$ cat config.mk
export PLATFORM = ihp-sg13g2
export DESIGN_NAME = superpixel_rect_walker
export DESIGN_NICKNAME = d
export VERILOG_FILES = /design/src/rtl/superpixel_rect_walker_pkg.sv /design/src/rtl/superpixel_rect_walker_spx_rect_calc.sv /design/src/rtl/superpixel_rect_walker.sv
export SDC_FILE = /design/constraint.sdc
export NUM_CORES = 1
export LEC_CHECK = 0
export ABC_AREA = 1
export BUFFER_PORTS_ARGS = -buffer_cell sg13g2_buf_2
export CAP_MARGIN = 20
export CORE_ASPECT_RATIO = 1.25
export CORE_UTILIZATION = 39
export DETAILED_ROUTE_END_ITERATION = 8
export HOLD_SLACK_MARGIN = 0.08
export PLACE_DENSITY = 0.63
export SYNTH_ARGS = -nofsm -noshare
export SYNTH_HDL_FRONTEND = slang
export SYNTH_HIERARCHICAL = 1
export SYNTH_SLANG_ARGS = --single-unit
export TNS_END_PERCENT = 50
$ cat constraint.sdc
create_clock -name clk -period 2.25 [get_ports clk]
set_clock_uncertainty 0.15 [all_clocks]
set_input_delay 0.225 -clock clk [delete_from_list [all_inputs] [get_ports clk]]
set_output_delay 0.225 -clock clk [all_outputs]
set_load 0.05 [all_outputs]
$ cat src/rtl/superpixel_rect_walker_pkg.sv
// Shared types and helpers for the superpixel rectangle walker.
package superpixel_rect_walker_pkg;

  typedef enum logic [1:0] {
    StIdle,
    StLoad,
    StWalk
  } state_t;

  // Bottom-right corner clipped to the last visible pixel.
  function automatic int unsigned clip_max(input int unsigned v, input int unsigned lim);
    return (v > lim) ? lim : v;
  endfunction

endpackage

$ cat src/rtl/superpixel_rect_walker_spx_rect_calc.sv
// Maps a superpixel coordinate to its clipped pixel rectangle and an off-screen flag.
module superpixel_rect_walker_spx_rect_calc
  import superpixel_rect_walker_pkg::*;
#(
  parameter int unsigned SPIXEL_X_WIDTH = 6,
  parameter int unsigned SPIXEL_Y_WIDTH = 6,
  parameter int unsigned PIXEL_X_WIDTH  = 10,
  parameter int unsigned PIXEL_Y_WIDTH  = 9,
  parameter int unsigned PIXEL_X_MAX    = 639,
  parameter int unsigned PIXEL_Y_MAX    = 479,
  parameter int unsigned SPIXEL_W       = 10,
  parameter int unsigned SPIXEL_H       = 10
) (
  input  logic                      clk,
  input  logic                      load,
  input  logic [SPIXEL_X_WIDTH-1:0] in_x,
  input  logic [SPIXEL_Y_WIDTH-1:0] in_y,
  output logic [PIXEL_X_WIDTH-1:0]  tlx,
  output logic [PIXEL_Y_WIDTH-1:0]  tly,
  output logic [PIXEL_X_WIDTH-1:0]  brx,
  output logic [PIXEL_Y_WIDTH-1:0]  bry,
  output logic                      offscr
);

  localparam int unsigned XW = PIXEL_X_WIDTH + SPIXEL_X_WIDTH;
  localparam int unsigned YW = PIXEL_Y_WIDTH + SPIXEL_Y_WIDTH;

  logic [XW-1:0] tlx_w, brx_w;
  logic [YW-1:0] tly_w, bry_w;

  // Full-width products so an off-screen corner is never wrapped back on-screen.
  always_comb begin
    tlx_w = XW'(in_x) * XW'(SPIXEL_W);
    tly_w = YW'(in_y) * YW'(SPIXEL_H);
    brx_w = tlx_w + XW'(SPIXEL_W - 1);
    bry_w = tly_w + YW'(SPIXEL_H - 1);
  end

  always_ff @(posedge clk) begin
    if (load) begin
      tlx    <= PIXEL_X_WIDTH'(tlx_w);
      tly    <= PIXEL_Y_WIDTH'(tly_w);
      brx    <= PIXEL_X_WIDTH'(clip_max(32'(brx_w), PIXEL_X_MAX));
      bry    <= PIXEL_Y_WIDTH'(clip_max(32'(bry_w), PIXEL_Y_MAX));
      offscr <= (32'(tlx_w) > PIXEL_X_MAX) || (32'(tly_w) > PIXEL_Y_MAX);
    end
  end

endmodule

$ cat src/rtl/superpixel_rect_walker.sv
// Expands one superpixel request into a raster-ordered stream of pixel coordinates.
module superpixel_rect_walker
  import superpixel_rect_walker_pkg::*;
#(
  parameter int unsigned SPIXEL_X_WIDTH = 6,
  parameter int unsigned SPIXEL_Y_WIDTH = 6,
  parameter int unsigned PIXEL_X_WIDTH  = 10,
  parameter int unsigned PIXEL_Y_WIDTH  = 9,
  parameter int unsigned PIXEL_X_MAX    = 639,
  parameter int unsigned PIXEL_Y_MAX    = 479,
  parameter int unsigned SPIXEL_W       = 10,
  parameter int unsigned SPIXEL_H       = 10
) (
  input  logic                      clk,
  input  logic                      rst,
  input  logic                      in_valid,
  output logic                      in_ready,
  input  logic [SPIXEL_X_WIDTH-1:0] in_x,
  input  logic [SPIXEL_Y_WIDTH-1:0] in_y,
  input  logic                      in_border,
  output logic                      out_valid,
  input  logic                      out_ready,
  output logic [PIXEL_X_WIDTH-1:0]  out_x,
  output logic [PIXEL_Y_WIDTH-1:0]  out_y,
  output logic                      out_first,
  output logic                      out_last,
  output logic                      err_offscr
);

  logic [PIXEL_X_WIDTH-1:0] tlx, brx, nx;
  logic [PIXEL_Y_WIDTH-1:0] tly, bry, ny;
  logic                     offscr, border, full_row, accept;
  state_t                   state;

  assign accept = in_valid && in_ready;

  superpixel_rect_walker_spx_rect_calc #(
    .SPIXEL_X_WIDTH(SPIXEL_X_WIDTH),
    .SPIXEL_Y_WIDTH(SPIXEL_Y_WIDTH),
    .PIXEL_X_WIDTH (PIXEL_X_WIDTH),
    .PIXEL_Y_WIDTH (PIXEL_Y_WIDTH),
    .PIXEL_X_MAX   (PIXEL_X_MAX),
    .PIXEL_Y_MAX   (PIXEL_Y_MAX),
    .SPIXEL_W      (SPIXEL_W),
    .SPIXEL_H      (SPIXEL_H)
  ) u_spx_rect_calc (
    .clk   (clk),
    .load  (accept),
    .in_x  (in_x),
    .in_y  (in_y),
    .tlx   (tlx),
    .tly   (tly),
    .brx   (brx),
    .bry   (bry),
    .offscr(offscr)
  );

  // Next beat position; interior border rows jump from the left edge straight to the right edge.
  always_comb begin
    full_row = !border || (out_y == tly) || (out_y == bry);
    nx       = out_x;
    ny       = out_y;
    if (full_row) begin
      if (out_x == brx) begin
        nx = tlx;
        ny = out_y + 1'b1;
      end else begin
        nx = out_x + 1'b1;
      end
    end else if ((out_x == tlx) && (brx != tlx)) begin
      nx = brx;
    end else begin
      nx = tlx;
      ny = out_y + 1'b1;
    end
  end

  always_ff @(posedge clk) begin
    if (rst) begin
      state      <= StIdle;
      in_ready   <= 1'b0;
      out_valid  <= 1'b0;
      out_first  <= 1'b0;
      out_last   <= 1'b0;
      err_offscr <= 1'b0;
      out_x      <= '0;
      out_y      <= '0;
      border     <= 1'b0;
    end else begin
      err_offscr <= 1'b0;
      unique case (state)
        StIdle: begin
          in_ready <= 1'b1;
          if (accept) begin
            in_ready <= 1'b0;
            border   <= in_border;
            state    <= StLoad;
          end
        end
        StLoad: begin
          if (offscr) begin
            err_offscr <= 1'b1;
            in_ready   <= 1'b1;
            state      <= StIdle;
          end else begin
            out_valid <= 1'b1;
            out_x     <= tlx;
            out_y     <= tly;
            out_first <= 1'b1;
            out_last  <= (tlx == brx) && (tly == bry);
            state     <= StWalk;
          end
        end
        StWalk: begin
          if (out_ready) begin
            if (out_last) begin
              out_valid <= 1'b0;
              out_first <= 1'b0;
              out_last  <= 1'b0;
              in_ready  <= 1'b1;
              state     <= StIdle;
            end else begin
              out_x     <= nx;
              out_y     <= ny;
              out_first <= 1'b0;
              out_last  <= (nx == brx) && (ny == bry);
            end
          end
        end
        default: state <= StIdle;
      endcase
    end
  end

endmodule
==> results of run 1 <==
per-stage QoR:
step	total power, uW	utilization, %	worst slack (ns)
final	4190	46.4	0.208
after global routing	4390	46.4	0.00710
after CTS	4210	46.2	0.109
after detailed placement	2690	42.3	0.125
after global placement	2680	42.3	0.119
after floorplan	2470	-	0.311
worst paths after layout:
path,end,slack (ns),depth (start not counted)
setup / recovery,out_last$_SDFFE_PP0P_,0.21,17
setup reg to reg,out_last$_SDFFE_PP0P_,0.21,17
hold reg to reg,out_valid$_SDFFE_PP0P_,0.15,2
hold / removal,out_first$_SDFFE_PP0P_,0.10,4
area by class of cell:
type	count	area share, %
sequential	60	25.9
clock buffer	17	6.60
timing repair buffer	108	8.65
inverter	103	5.15
tie	64	4.09
clock inverter	4	0.192
multi-input combinational	608	49.4
metal layers:
layer	wire length, um	track usage (%)	part of all wire [%]
Metal2	10600	18.4	53
Metal3	8780	11.8	44
Metal4	646	0.0480	3.2
Metal5	0	0	0
critical path, cell delays in order (launching register included):
cell and delay, ns:
dfrbpq_1 0.27, xnor2_1 0.13, nand2_1 0.13, nor3_2 0.17, nand2_2 0.09, buf_1 0.11
buf_4 0.10, nor2_1 0.08, nor2_1 0.05, o21ai_1 0.09, nand3_1 0.13, inv_2 0.06
nor2_1 0.04, nor2_1 0.08, nand2_2 0.08, nor2_2 0.07, nand2_2 0.05, a21oi_2 0.05
sequential cells by signal (all words and copies together), names as in the netlist:
register and count:
border 1, err_offscr 1, in_ready 1, out_first 1
out_last 1, out_valid 1, out_x 10, out_y 9
state 2, u_spx_rect_calc/brx 9, u_spx_rect_calc/bry 8, u_spx_rect_calc/offscr 1
u_spx_rect_calc/tlx 7, u_spx_rect_calc/tly 8
power groups by stage:
stage	clock (uW)	sequential [uW]	combinational (uW)
2_1_floorplan	0	1820	649
3_3_place_gp	0	1830	856
3_5_place_dp	0	1830	861
4_1_cts	1510	1820	877
5_1_grt	1560	1840	989
6_report	1490	1820	885
cells in the final DEF (no fill, tap or decap), types with 2 or more instances in the layout:
cell type and instances:
dfrbpq_2 2, xor2_1 13, dlygate4sd3_1 11, a22oi_1 7
nor3_1 8, nand4_1 4, inv_2 10, nor3_2 3
inv_1 96, buf_2 46, mux2_1 3, buf_4 2
nand2_1 194, tiehi 62, nor2_2 13, xnor2_1 58
buf_1 49, a21o_1 4, tielo 2, o21ai_1 42
nand3_1 72, a21oi_1 69, nand2_2 25, nand2b_1 9
nor2_1 69, nor2b_1 7, nor2b_2 2, buf_16 16
dfrbpq_1 58
what timing repair did:
| item | 4_1_cts | 5_1_grt |
|---|---|---|
| hold endpoints to repair | 15 | 0 |
| setup buffers | 0 | 5 |
| resized for setup | 0 | 5 |
| hold buffers | 11 | 0 |
| endpoints found under the setup margin | 0 | 1 |
logic make-up (layout without fill, tap and decap cells):
group,count (synthesis),count (layout),synth area share [%]
AOI/OAI and AO/OA,124,124,11.9
xor gates and xnor gates,71,71,10.6
DFF,60,60,30.2
other,3,64,0.224
muxes,3,3,0.559
buffers and inverters,145,232,12.0
and+or+nand+nor,410,410,34.5
==> results.sh, run 1 <==
export IMPL_pwr_share_seq_pct=43.4
export IMPL_fin_worst_hold_slack_ns=0.101
export IMPL_clk_pin_slew_worst_paths_ns=0.03
export IMPL_synthTopCellsByCount="nand2_1 (195), inv_1 (92), nand3_1 (72)"
export IMPL_synth_area_leaders="dfrbpq_1 (30%), nand2_1 (15%), xnor2_1 (8.6%), nand3_1 (6.7%), a21oi_1 (6.4%)"
export IMPL_overflow=0
export IMPL_tightestPinTransition_ns=0.275
export IMPL_yosysMostFrequentCell="nand2_1"
export IMPL_final_layout_size_suffix_gt1_share_pct=12.8
export IMPL_cts_root_buffer="buf_8"
export IMPL_synth_warning_count=4
export IMPL_die_h_um=212
export IMPL_failed_checks="fanout limit"
export IMPL_p_switching_uw=1090
export IMPL_insertion_delay_ns=0.30
export IMPL_final_cells=964
export IMPL_dp_hpwl_mm=16.3
export IMPL_fin_crit_ns=2.04
export IMPL_grt_pass1_wl_mm=31.7
export IMPL_p_per_area_mw_per_mm2=369
export IMPL_syn_area_mm2=0.00973
export IMPL_dpl_cell_area_mm2=0.0103
export IMPL_finalHoldViolCount=0
export IMPL_slew_viol_final=0
export IMPL_tapCellCount=0
export IMPL_h_tree_depth=4
export IMPL_num_io_pins=41
export IMPL_fin_nets=979
export IMPL_crit_path_start_kind="flop"
export IMPL_avgViaCountPerCell=5.40
export IMPL_timing_final_crit_share_pct=90.8
export IMPL_antenna_left=0
export IMPL_grt_max_degree=17
export IMPL_slew_headroom_pct=89.0
export IMPL_syn_inst=816
export IMPL_port_buffers=40
export IMPL_drv_fanout=1
export IMPL_first_global_vias=5211
export IMPL_dp_cells=927
export IMPL_yosysTopAreaCellShare_pct=30.2
export IMPL_vias=5206
export IMPL_hp_start="out_ready"
export IMPL_drt_initial_drc_count=247
export IMPL_r2r_start="u_spx_rect_calc/brx[1]$_DFFE_PP_"
export IMPL_multi_input_area_mm2=0.00561
export IMPL_synth_top_area_cell="dfrbpq_1"
export IMPL_seq_area_mm2=0.00294
export IMPL_antenna_found_initial=0
export IMPL_internal_power_uw=3100
export IMPL_crit_type="flop to flop"
export IMPL_rsz0062_at_grt="no"
export IMPL_drtPass1Iterations=4
export IMPL_finalSetupViolCount=0
export IMPL_cts_tree="built"
export IMPL_required_ns=2.28
export IMPL_syn_mean_instance_area_um2=11.9
export IMPL_pwr_share_comb_pct=21.1
export IMPL_numCtsBuffers=17
export IMPL_start_util_pct=39.8
export IMPL_ys_flop_type="dfrbpq_1"
export IMPL_rows=46
export IMPL_die_w_um=176
export IMPL_place_gp_congestion=0.527
export IMPL_core_area_mm2=0.0245
export IMPL_endpoint_kind="flop"
export IMPL_clock_power_share_pct=35.5
export IMPL_cap_viol_max_count=0
export IMPL_leakage_uw=0.853
export IMPL_routed_wl_mm=20.0
export IMPL_cp_startpoint="u_spx_rect_calc/brx[1]$_DFFE_PP_"
export IMPL_seq_area_frac_synth_pct=30.2
export IMPL_n_fill_cell=1608
export IMPL_outcome="finished with violations"
export IMPL_tns_ns=0
export IMPL_grt_usage_pct=7.39
export IMPL_stdcell_area_mm2=0.0114
export IMPL_drc_errors=0
export IMPL_diodes=0
export IMPL_cp_data_arrival_time_ns=2.07
export IMPL_synth_seq_cells=60
export IMPL_timing_fmax_mhz=490
export IMPL_cts_sinks=60
export IMPL_worstHoldPathType="primary input to flop"
export IMPL_wl_per_cell_um=20.7
export IMPL_area_growth_pct=16.6
export IMPL_synth_cell_types=35
export IMPL_power_switching_share_pct=26.0
export IMPL_crit_fanout=7
export IMPL_dieArea_mm2=0.0373
export IMPL_clk_path_buf_depth=2
export IMPL_vdd_ir_drop_max_uv=37400
No activity file was read; power rests on OpenSTA's default activity.
==> run 2, diff against run 1 <==
Settings changed: CORE_MARGIN set to 20, SLEW_MARGIN set to 40.
==> results.sh, run 2 (same netlist as run 1, synthesis figures left out) <==
export IMPL_outcome="finished with violations"
export IMPL_failed_checks="fanout limit"
export IMPL_dp_hpwl_mm=16.6
export IMPL_timing_final_crit_share_pct=91.5
export IMPL_drv_fanout=1
export IMPL_fin_nets=981
export IMPL_wl_per_cell_um=20.9
export IMPL_num_io_pins=41
export IMPL_numCtsBuffers=17
export IMPL_cap_viol_max_count=0
export IMPL_tightestPinTransition_ns=0.292
export IMPL_utilization_pct=46.3
export IMPL_antenna_found_initial=0
export IMPL_final_layout_size_suffix_gt1_share_pct=12.5
export IMPL_rsz0062_at_grt="no"
export IMPL_cp_top_family="simple AND/OR/NAND/NOR gates"
export IMPL_finalWorstSetupSlack_ns=0.191
export IMPL_dp_slack_ns=0.105
export IMPL_finalSetupViolCount=0
export IMPL_biggestRegsByFlops="out_x: 10 flops, out_y: 9 flops, u_spx_rect_calc/brx: 9 flops"
export IMPL_path_cells="xnor2_1 > nand3_1 > nor2b_1 > nand2_1 > nand3_1 > buf_2 > buf_2 > nand3_1 > nand2_1 > nand2_1 > nand2_1 > nand2_2 > nor2_2 > nand2_2 > nor2_2 > nand2_2 > a21oi_2"
export IMPL_regMostFlops="out_x"
export IMPL_core_area_mm2=0.0245
export IMPL_grt_usage_pct=7.02
export IMPL_clk_pin_slew_worst_paths_ns=0.03
export IMPL_routed_wl_mm=20.2
export IMPL_dp_cells=931
export IMPL_crit_path_start_kind="flop"
export IMPL_h_tree_depth=4
export IMPL_grt_max_degree=17
export IMPL_drt_initial_drc_count=309
export IMPL_leakage_uw=0.867
export IMPL_cts_sinks=60
export IMPL_avgViaCountPerCell=5.47
export IMPL_cp_slowest_stage_delay_ns=0.27
export IMPL_layout_common_cells="nand2_1 (195), inv_1 (96), nand3_1 (72), nor2_1 (69), a21oi_1 (69)"
export IMPL_dieArea_mm2=0.0393
export IMPL_cts_root_buffer="buf_8"
export IMPL_worst_path_max_delay_cell="dfrbpq_1"
export IMPL_p_per_area_mw_per_mm2=369
export IMPL_tapCellCount=0
export IMPL_drc_errors=0
export IMPL_port_buffers=40
export IMPL_largest_register_ffs=10
export IMPL_cp_buffers_inverters=2
export IMPL_crit_type="flop to flop"
export IMPL_antenna_left=0
export IMPL_tns_ns=0
export IMPL_cts_tree="built"
export IMPL_vias=5282
export IMPL_clk_path_buf_depth=2
export IMPL_fin_crit_ns=2.06
export IMPL_overflow=0
export IMPL_area_growth_pct=16.6
export IMPL_timing_fmax_mhz=486
export IMPL_final_cells=966
export IMPL_die_h_um=217
export IMPL_first_global_vias=5174
export IMPL_vdd_ir_drop_max_uv=17400
export IMPL_endpoint_kind="flop"
export IMPL_required_ns=2.27
export IMPL_slew_viol_final=0
export IMPL_start_util_pct=39.7
export IMPL_insertion_delay_ns=0.30
export IMPL_cp_data_arrival_time_ns=2.08
export IMPL_slew_headroom_pct=88.3
export IMPL_worstHoldPathType="primary input to flop"
export IMPL_cp_common_cell="nand2_1"
export IMPL_final_common_cell="nand2_1"
export IMPL_crit_fanout=8
export IMPL_diodes=0
export IMPL_place_gp_congestion=0.517
export IMPL_grt_pass1_wl_mm=31.8
export IMPL_drtPass1Iterations=4
export IMPL_die_w_um=181
export IMPL_rows=46
export IMPL_finalHoldViolCount=0
run 2: timing repair:
item / CTS / global route
endpoints found under the setup margin: 0 / 1
resized for setup: 0 / 4
hold buffers: 10 / 0
hold endpoints to repair: 13 / 0
setup buffers: 0 / 4
run 2: layout make-up:
| type | instances | area (um2) |
|---|---|---|
| clock inverter | 4 | 21.8 |
| sequential | 60 | 2940 |
| multi-input combinational | 608 | 5610 |
| inverter | 103 | 584 |
| timing repair buffer | 110 | 980 |
| clock buffer | 17 | 749 |
| fill | 1565 | 13200 |
| tie | 64 | 464 |
run 2: worst paths after layout:
path | start | to | slack, ns | cells past startpoint
worst max-delay path | out_y[8]$_SDFFE_PP0P_ | out_last$_SDFFE_PP0P_ | 0.19 | 17
worst min-delay path | out_ready | out_first$_SDFFE_PP0P_ | 0.09 | 4
worst max register to register | out_y[8]$_SDFFE_PP0P_ | out_last$_SDFFE_PP0P_ | 0.19 | 17
worst min register to register | out_first$_SDFFE_PP0P_ | out_first$_SDFFE_PP0P_ | 0.16 | 2
run 2: worst reg2reg max path, stage by stage (launching register included):
cell and delay [ns]:
dfrbpq_1 0.27, xnor2_1 0.17, nand3_1 0.11, nor2b_1 0.07, nand2_1 0.08, nand3_1 0.10
buf_2 0.15, buf_2 0.15, nand3_1 0.14, nand2_1 0.09, nand2_1 0.06, nand2_1 0.05
nand2_2 0.06, nor2_2 0.06, nand2_2 0.06, nor2_2 0.07, nand2_2 0.06, a21oi_2 0.05
run 2: metal layers:
| metal | global-route usage, % | vias up | wire, um |
|---|---|---|---|
| Metal4 | 0.0452 | 0 | 849 |
| Metal1 | - | 2844 | - |
| Metal3 | 11.1 | 126 | 9070 |
| Metal5 | 0 | - | 0 |
| Metal2 | 17.6 | 2312 | 10300 |
run 2: stage by stage:
step | power [uW] | cell area [um2] | hold WS, ns
finish | 4190 | 11300 | 0.0928
global route | 4400 | 11300 | 0.107
detailed placement | 2690 | 10400 | 0.153
CTS | 4210 | 11300 | 0.0812
global placement | 2690 | 10400 | 0.139
floorplan | 2470 | 10200 | 0.129
run 2: power breakdown:
part / switching (uW) / internal, uW / total (uW)
combinational: 522 / 364 / 886
clock: 423 / 1070 / 1490
sequential: 150 / 1660 / 1810
==> run 3, diff against run 2 <==
--- a/config.mk
+++ b/config.mk
@@ -7,4 +7,5 @@
 export LEC_CHECK = 0
 export ABC_AREA = 1
+export ABC_CLOCK_PERIOD_IN_PS = 2250
 export BUFFER_PORTS_ARGS = -buffer_cell sg13g2_buf_2
 export CAP_MARGIN = 20
@@ -15,4 +16,5 @@
 export HOLD_SLACK_MARGIN = 0.08
 export PLACE_DENSITY = 0.63
+export SKIP_CTS_REPAIR_TIMING = 1
 export SLEW_MARGIN = 40
 export SYNTH_ARGS = -nofsm -noshare
==> constraint.sdc (replaced) <==
create_clock -name clk -period 2.25 [get_ports clk]
set_clock_uncertainty 0.15 [all_clocks]
set_input_delay 0.675 -clock clk [delete_from_list [all_inputs] [get_ports clk]]
set_output_delay 0.675 -clock clk [all_outputs]
set_load 0.05 [all_outputs]
==> results.sh, run 3 (same netlist as run 1, synthesis figures left out) <==
export IMPL_clk_pin_slew_worst_paths_ns=0.03
export IMPL_final_cells=953
export IMPL_tns_ns=0
export IMPL_numCtsBuffers=17
export IMPL_r2r_start="out_y[5]$_SDFFE_PP0P_"
export IMPL_layout_common_cells="nand2_1 (195), inv_1 (96), nand3_1 (72), nor2_1 (69), a21oi_1 (69)"
export IMPL_busiest_layer="Metal2"
export IMPL_worstHoldPathType="flop to flop"
export IMPL_fin_nets=968
export IMPL_timing_fmax_mhz=488
export IMPL_grt_usage_pct=7.02
export IMPL_rows=46
export IMPL_num_io_pins=41
export IMPL_first_global_vias=5211
export IMPL_overflow=0
export IMPL_wl_per_cell_um=21.1
export IMPL_dpl_cell_area_mm2=0.0104
export IMPL_avgViaCountPerCell=5.48
export IMPL_antenna_left=0
export IMPL_drv_fanout=1
export IMPL_h_tree_depth=4
export IMPL_largest_register_ffs=10
export IMPL_routed_wl_mm=20.2
export IMPL_cts_root_buffer="buf_8"
export IMPL_cap_viol_max_count=0
export IMPL_drt_initial_drc_count=201
export IMPL_stdcell_area_mm2=0.0112
export IMPL_rr_worst_depth=19
export IMPL_utilization_pct=45.5
export IMPL_required_ns=2.27
export IMPL_crit_fanout=8
export IMPL_endpoint_kind="flop"
export IMPL_cp_data_arrival_time_ns=2.08
export IMPL_p_per_area_mw_per_mm2=375
export IMPL_antenna_found_initial=0
export IMPL_cts_sinks=60
export IMPL_drtPass1Iterations=4
export IMPL_dp_hpwl_mm=16.5
export IMPL_globalRoutemetal3Util_pct=11.5
export IMPL_cts_tree="built"
export IMPL_slew_headroom_pct=88.5
export IMPL_crit_path_start_kind="flop"
export IMPL_die_h_um=217
export IMPL_diodes=0
export IMPL_fin_worst_hold_slack_ns=0.148
export IMPL_drc_errors=0
export IMPL_rsz0062_at_grt="no"
export IMPL_holdPathStages=2
export IMPL_area_growth_pct=14.7
export IMPL_global_route_usage_metal2_pct=17.1
export IMPL_tapCellCount=0
export IMPL_grt_max_degree=17
export IMPL_core_area_mm2=0.0245
export IMPL_finalSetupViolCount=0
export IMPL_dp_cells=932
export IMPL_tightestPinTransition_ns=0.288
export IMPL_slew_viol_final=0
export IMPL_outcome="finished with violations"
export IMPL_insertion_delay_ns=0.30
export IMPL_clk_path_buf_depth=2
export IMPL_crit_type="flop to flop"
export IMPL_die_w_um=181
export IMPL_timing_final_crit_share_pct=91.2
export IMPL_failed_checks="fanout limit"
export IMPL_place_gp_congestion=0.518
export IMPL_biggestRegsByFlops="out_x: 10 flops, out_y: 9 flops, u_spx_rect_calc/brx: 9 flops"
export IMPL_grt_pass1_wl_mm=32.0
export IMPL_vias=5218
export IMPL_start_util_pct=39.7
export IMPL_vdd_ir_drop_max_uv=10100
export IMPL_hp_start="out_valid$_SDFFE_PP0P_"
export IMPL_metal4_usage_pct=0.147
export IMPL_cp_startpoint="out_y[5]$_SDFFE_PP0P_"
export IMPL_final_layout_size_suffix_gt1_share_pct=12.6
export IMPL_finalHoldViolCount=0
export IMPL_fin_crit_ns=2.05
export IMPL_regMostFlops="out_x"
export IMPL_final_common_cell="nand2_1"
export IMPL_dieArea_mm2=0.0393
export IMPL_port_buffers=40
export IMPL_leakage_uw=0.869
==> run 3: worst paths after layout <==
path	to	slack (ns)
worst min-delay path	out_valid$_SDFFE_PP0P_	0.15
worst max register to register	out_last$_SDFFE_PP0P_	0.20
worst max-delay path	out_last$_SDFFE_PP0P_	0.20
worst min register to register	out_valid$_SDFFE_PP0P_	0.15
==> run 3: where the power goes <==
part	switching (uW)	internal (uW)	total (uW)
Sequential	150	1660	1810
Clock	426	1070	1490
Combinational	522	356	879
==> run 3: layout make-up <==
class	count	area, um2
Tie cell	64	464
Clock inverter	4	21.8
Fill cell	1603	13400
Timing Repair Buffer	97	797
Inverter	103	584
Clock buffer	17	749
Sequential cell	60	2940
Multi-Input combinational cell	608	5600
==> run 3: metrics by stage <==
step / setup slack (ns) / power (uW)
final: 0.199 / 4180
after global placement: 0.212 / 2690
after global routing: 0.000455 / 4390
after floorplan: 0.311 / 2470
after CTS: 0.152 / 4210
after detailed placement: 0.185 / 2700
==> run 3: layer usage <==
metal   wire length, um  part of all wire, %  up-vias
Metal2            10300                   51     2290
Metal4              779                  3.9        0
Metal5                0                    0        -
Metal1                -                    -     2827
Metal3             9090                   45      101
==> run 3: critical path, stage by stage, from the launching register on <==
cell      delay [ns]
dfrbpq_1        0.27
inv_1           0.11
nand2_1         0.05
nand2_1         0.06
nor2_1          0.05
nor2b_1         0.10
nand2_1         0.08
nand3_1         0.08
buf_4           0.13
buf_1           0.17
nand3_1         0.16
nand2_2         0.07
nor2_1          0.05
nor2_2          0.06
nand2_2         0.05
nor2_2          0.08
nand2_2         0.05
nor2_2          0.05
nand2_2         0.05
a21oi_2         0.05
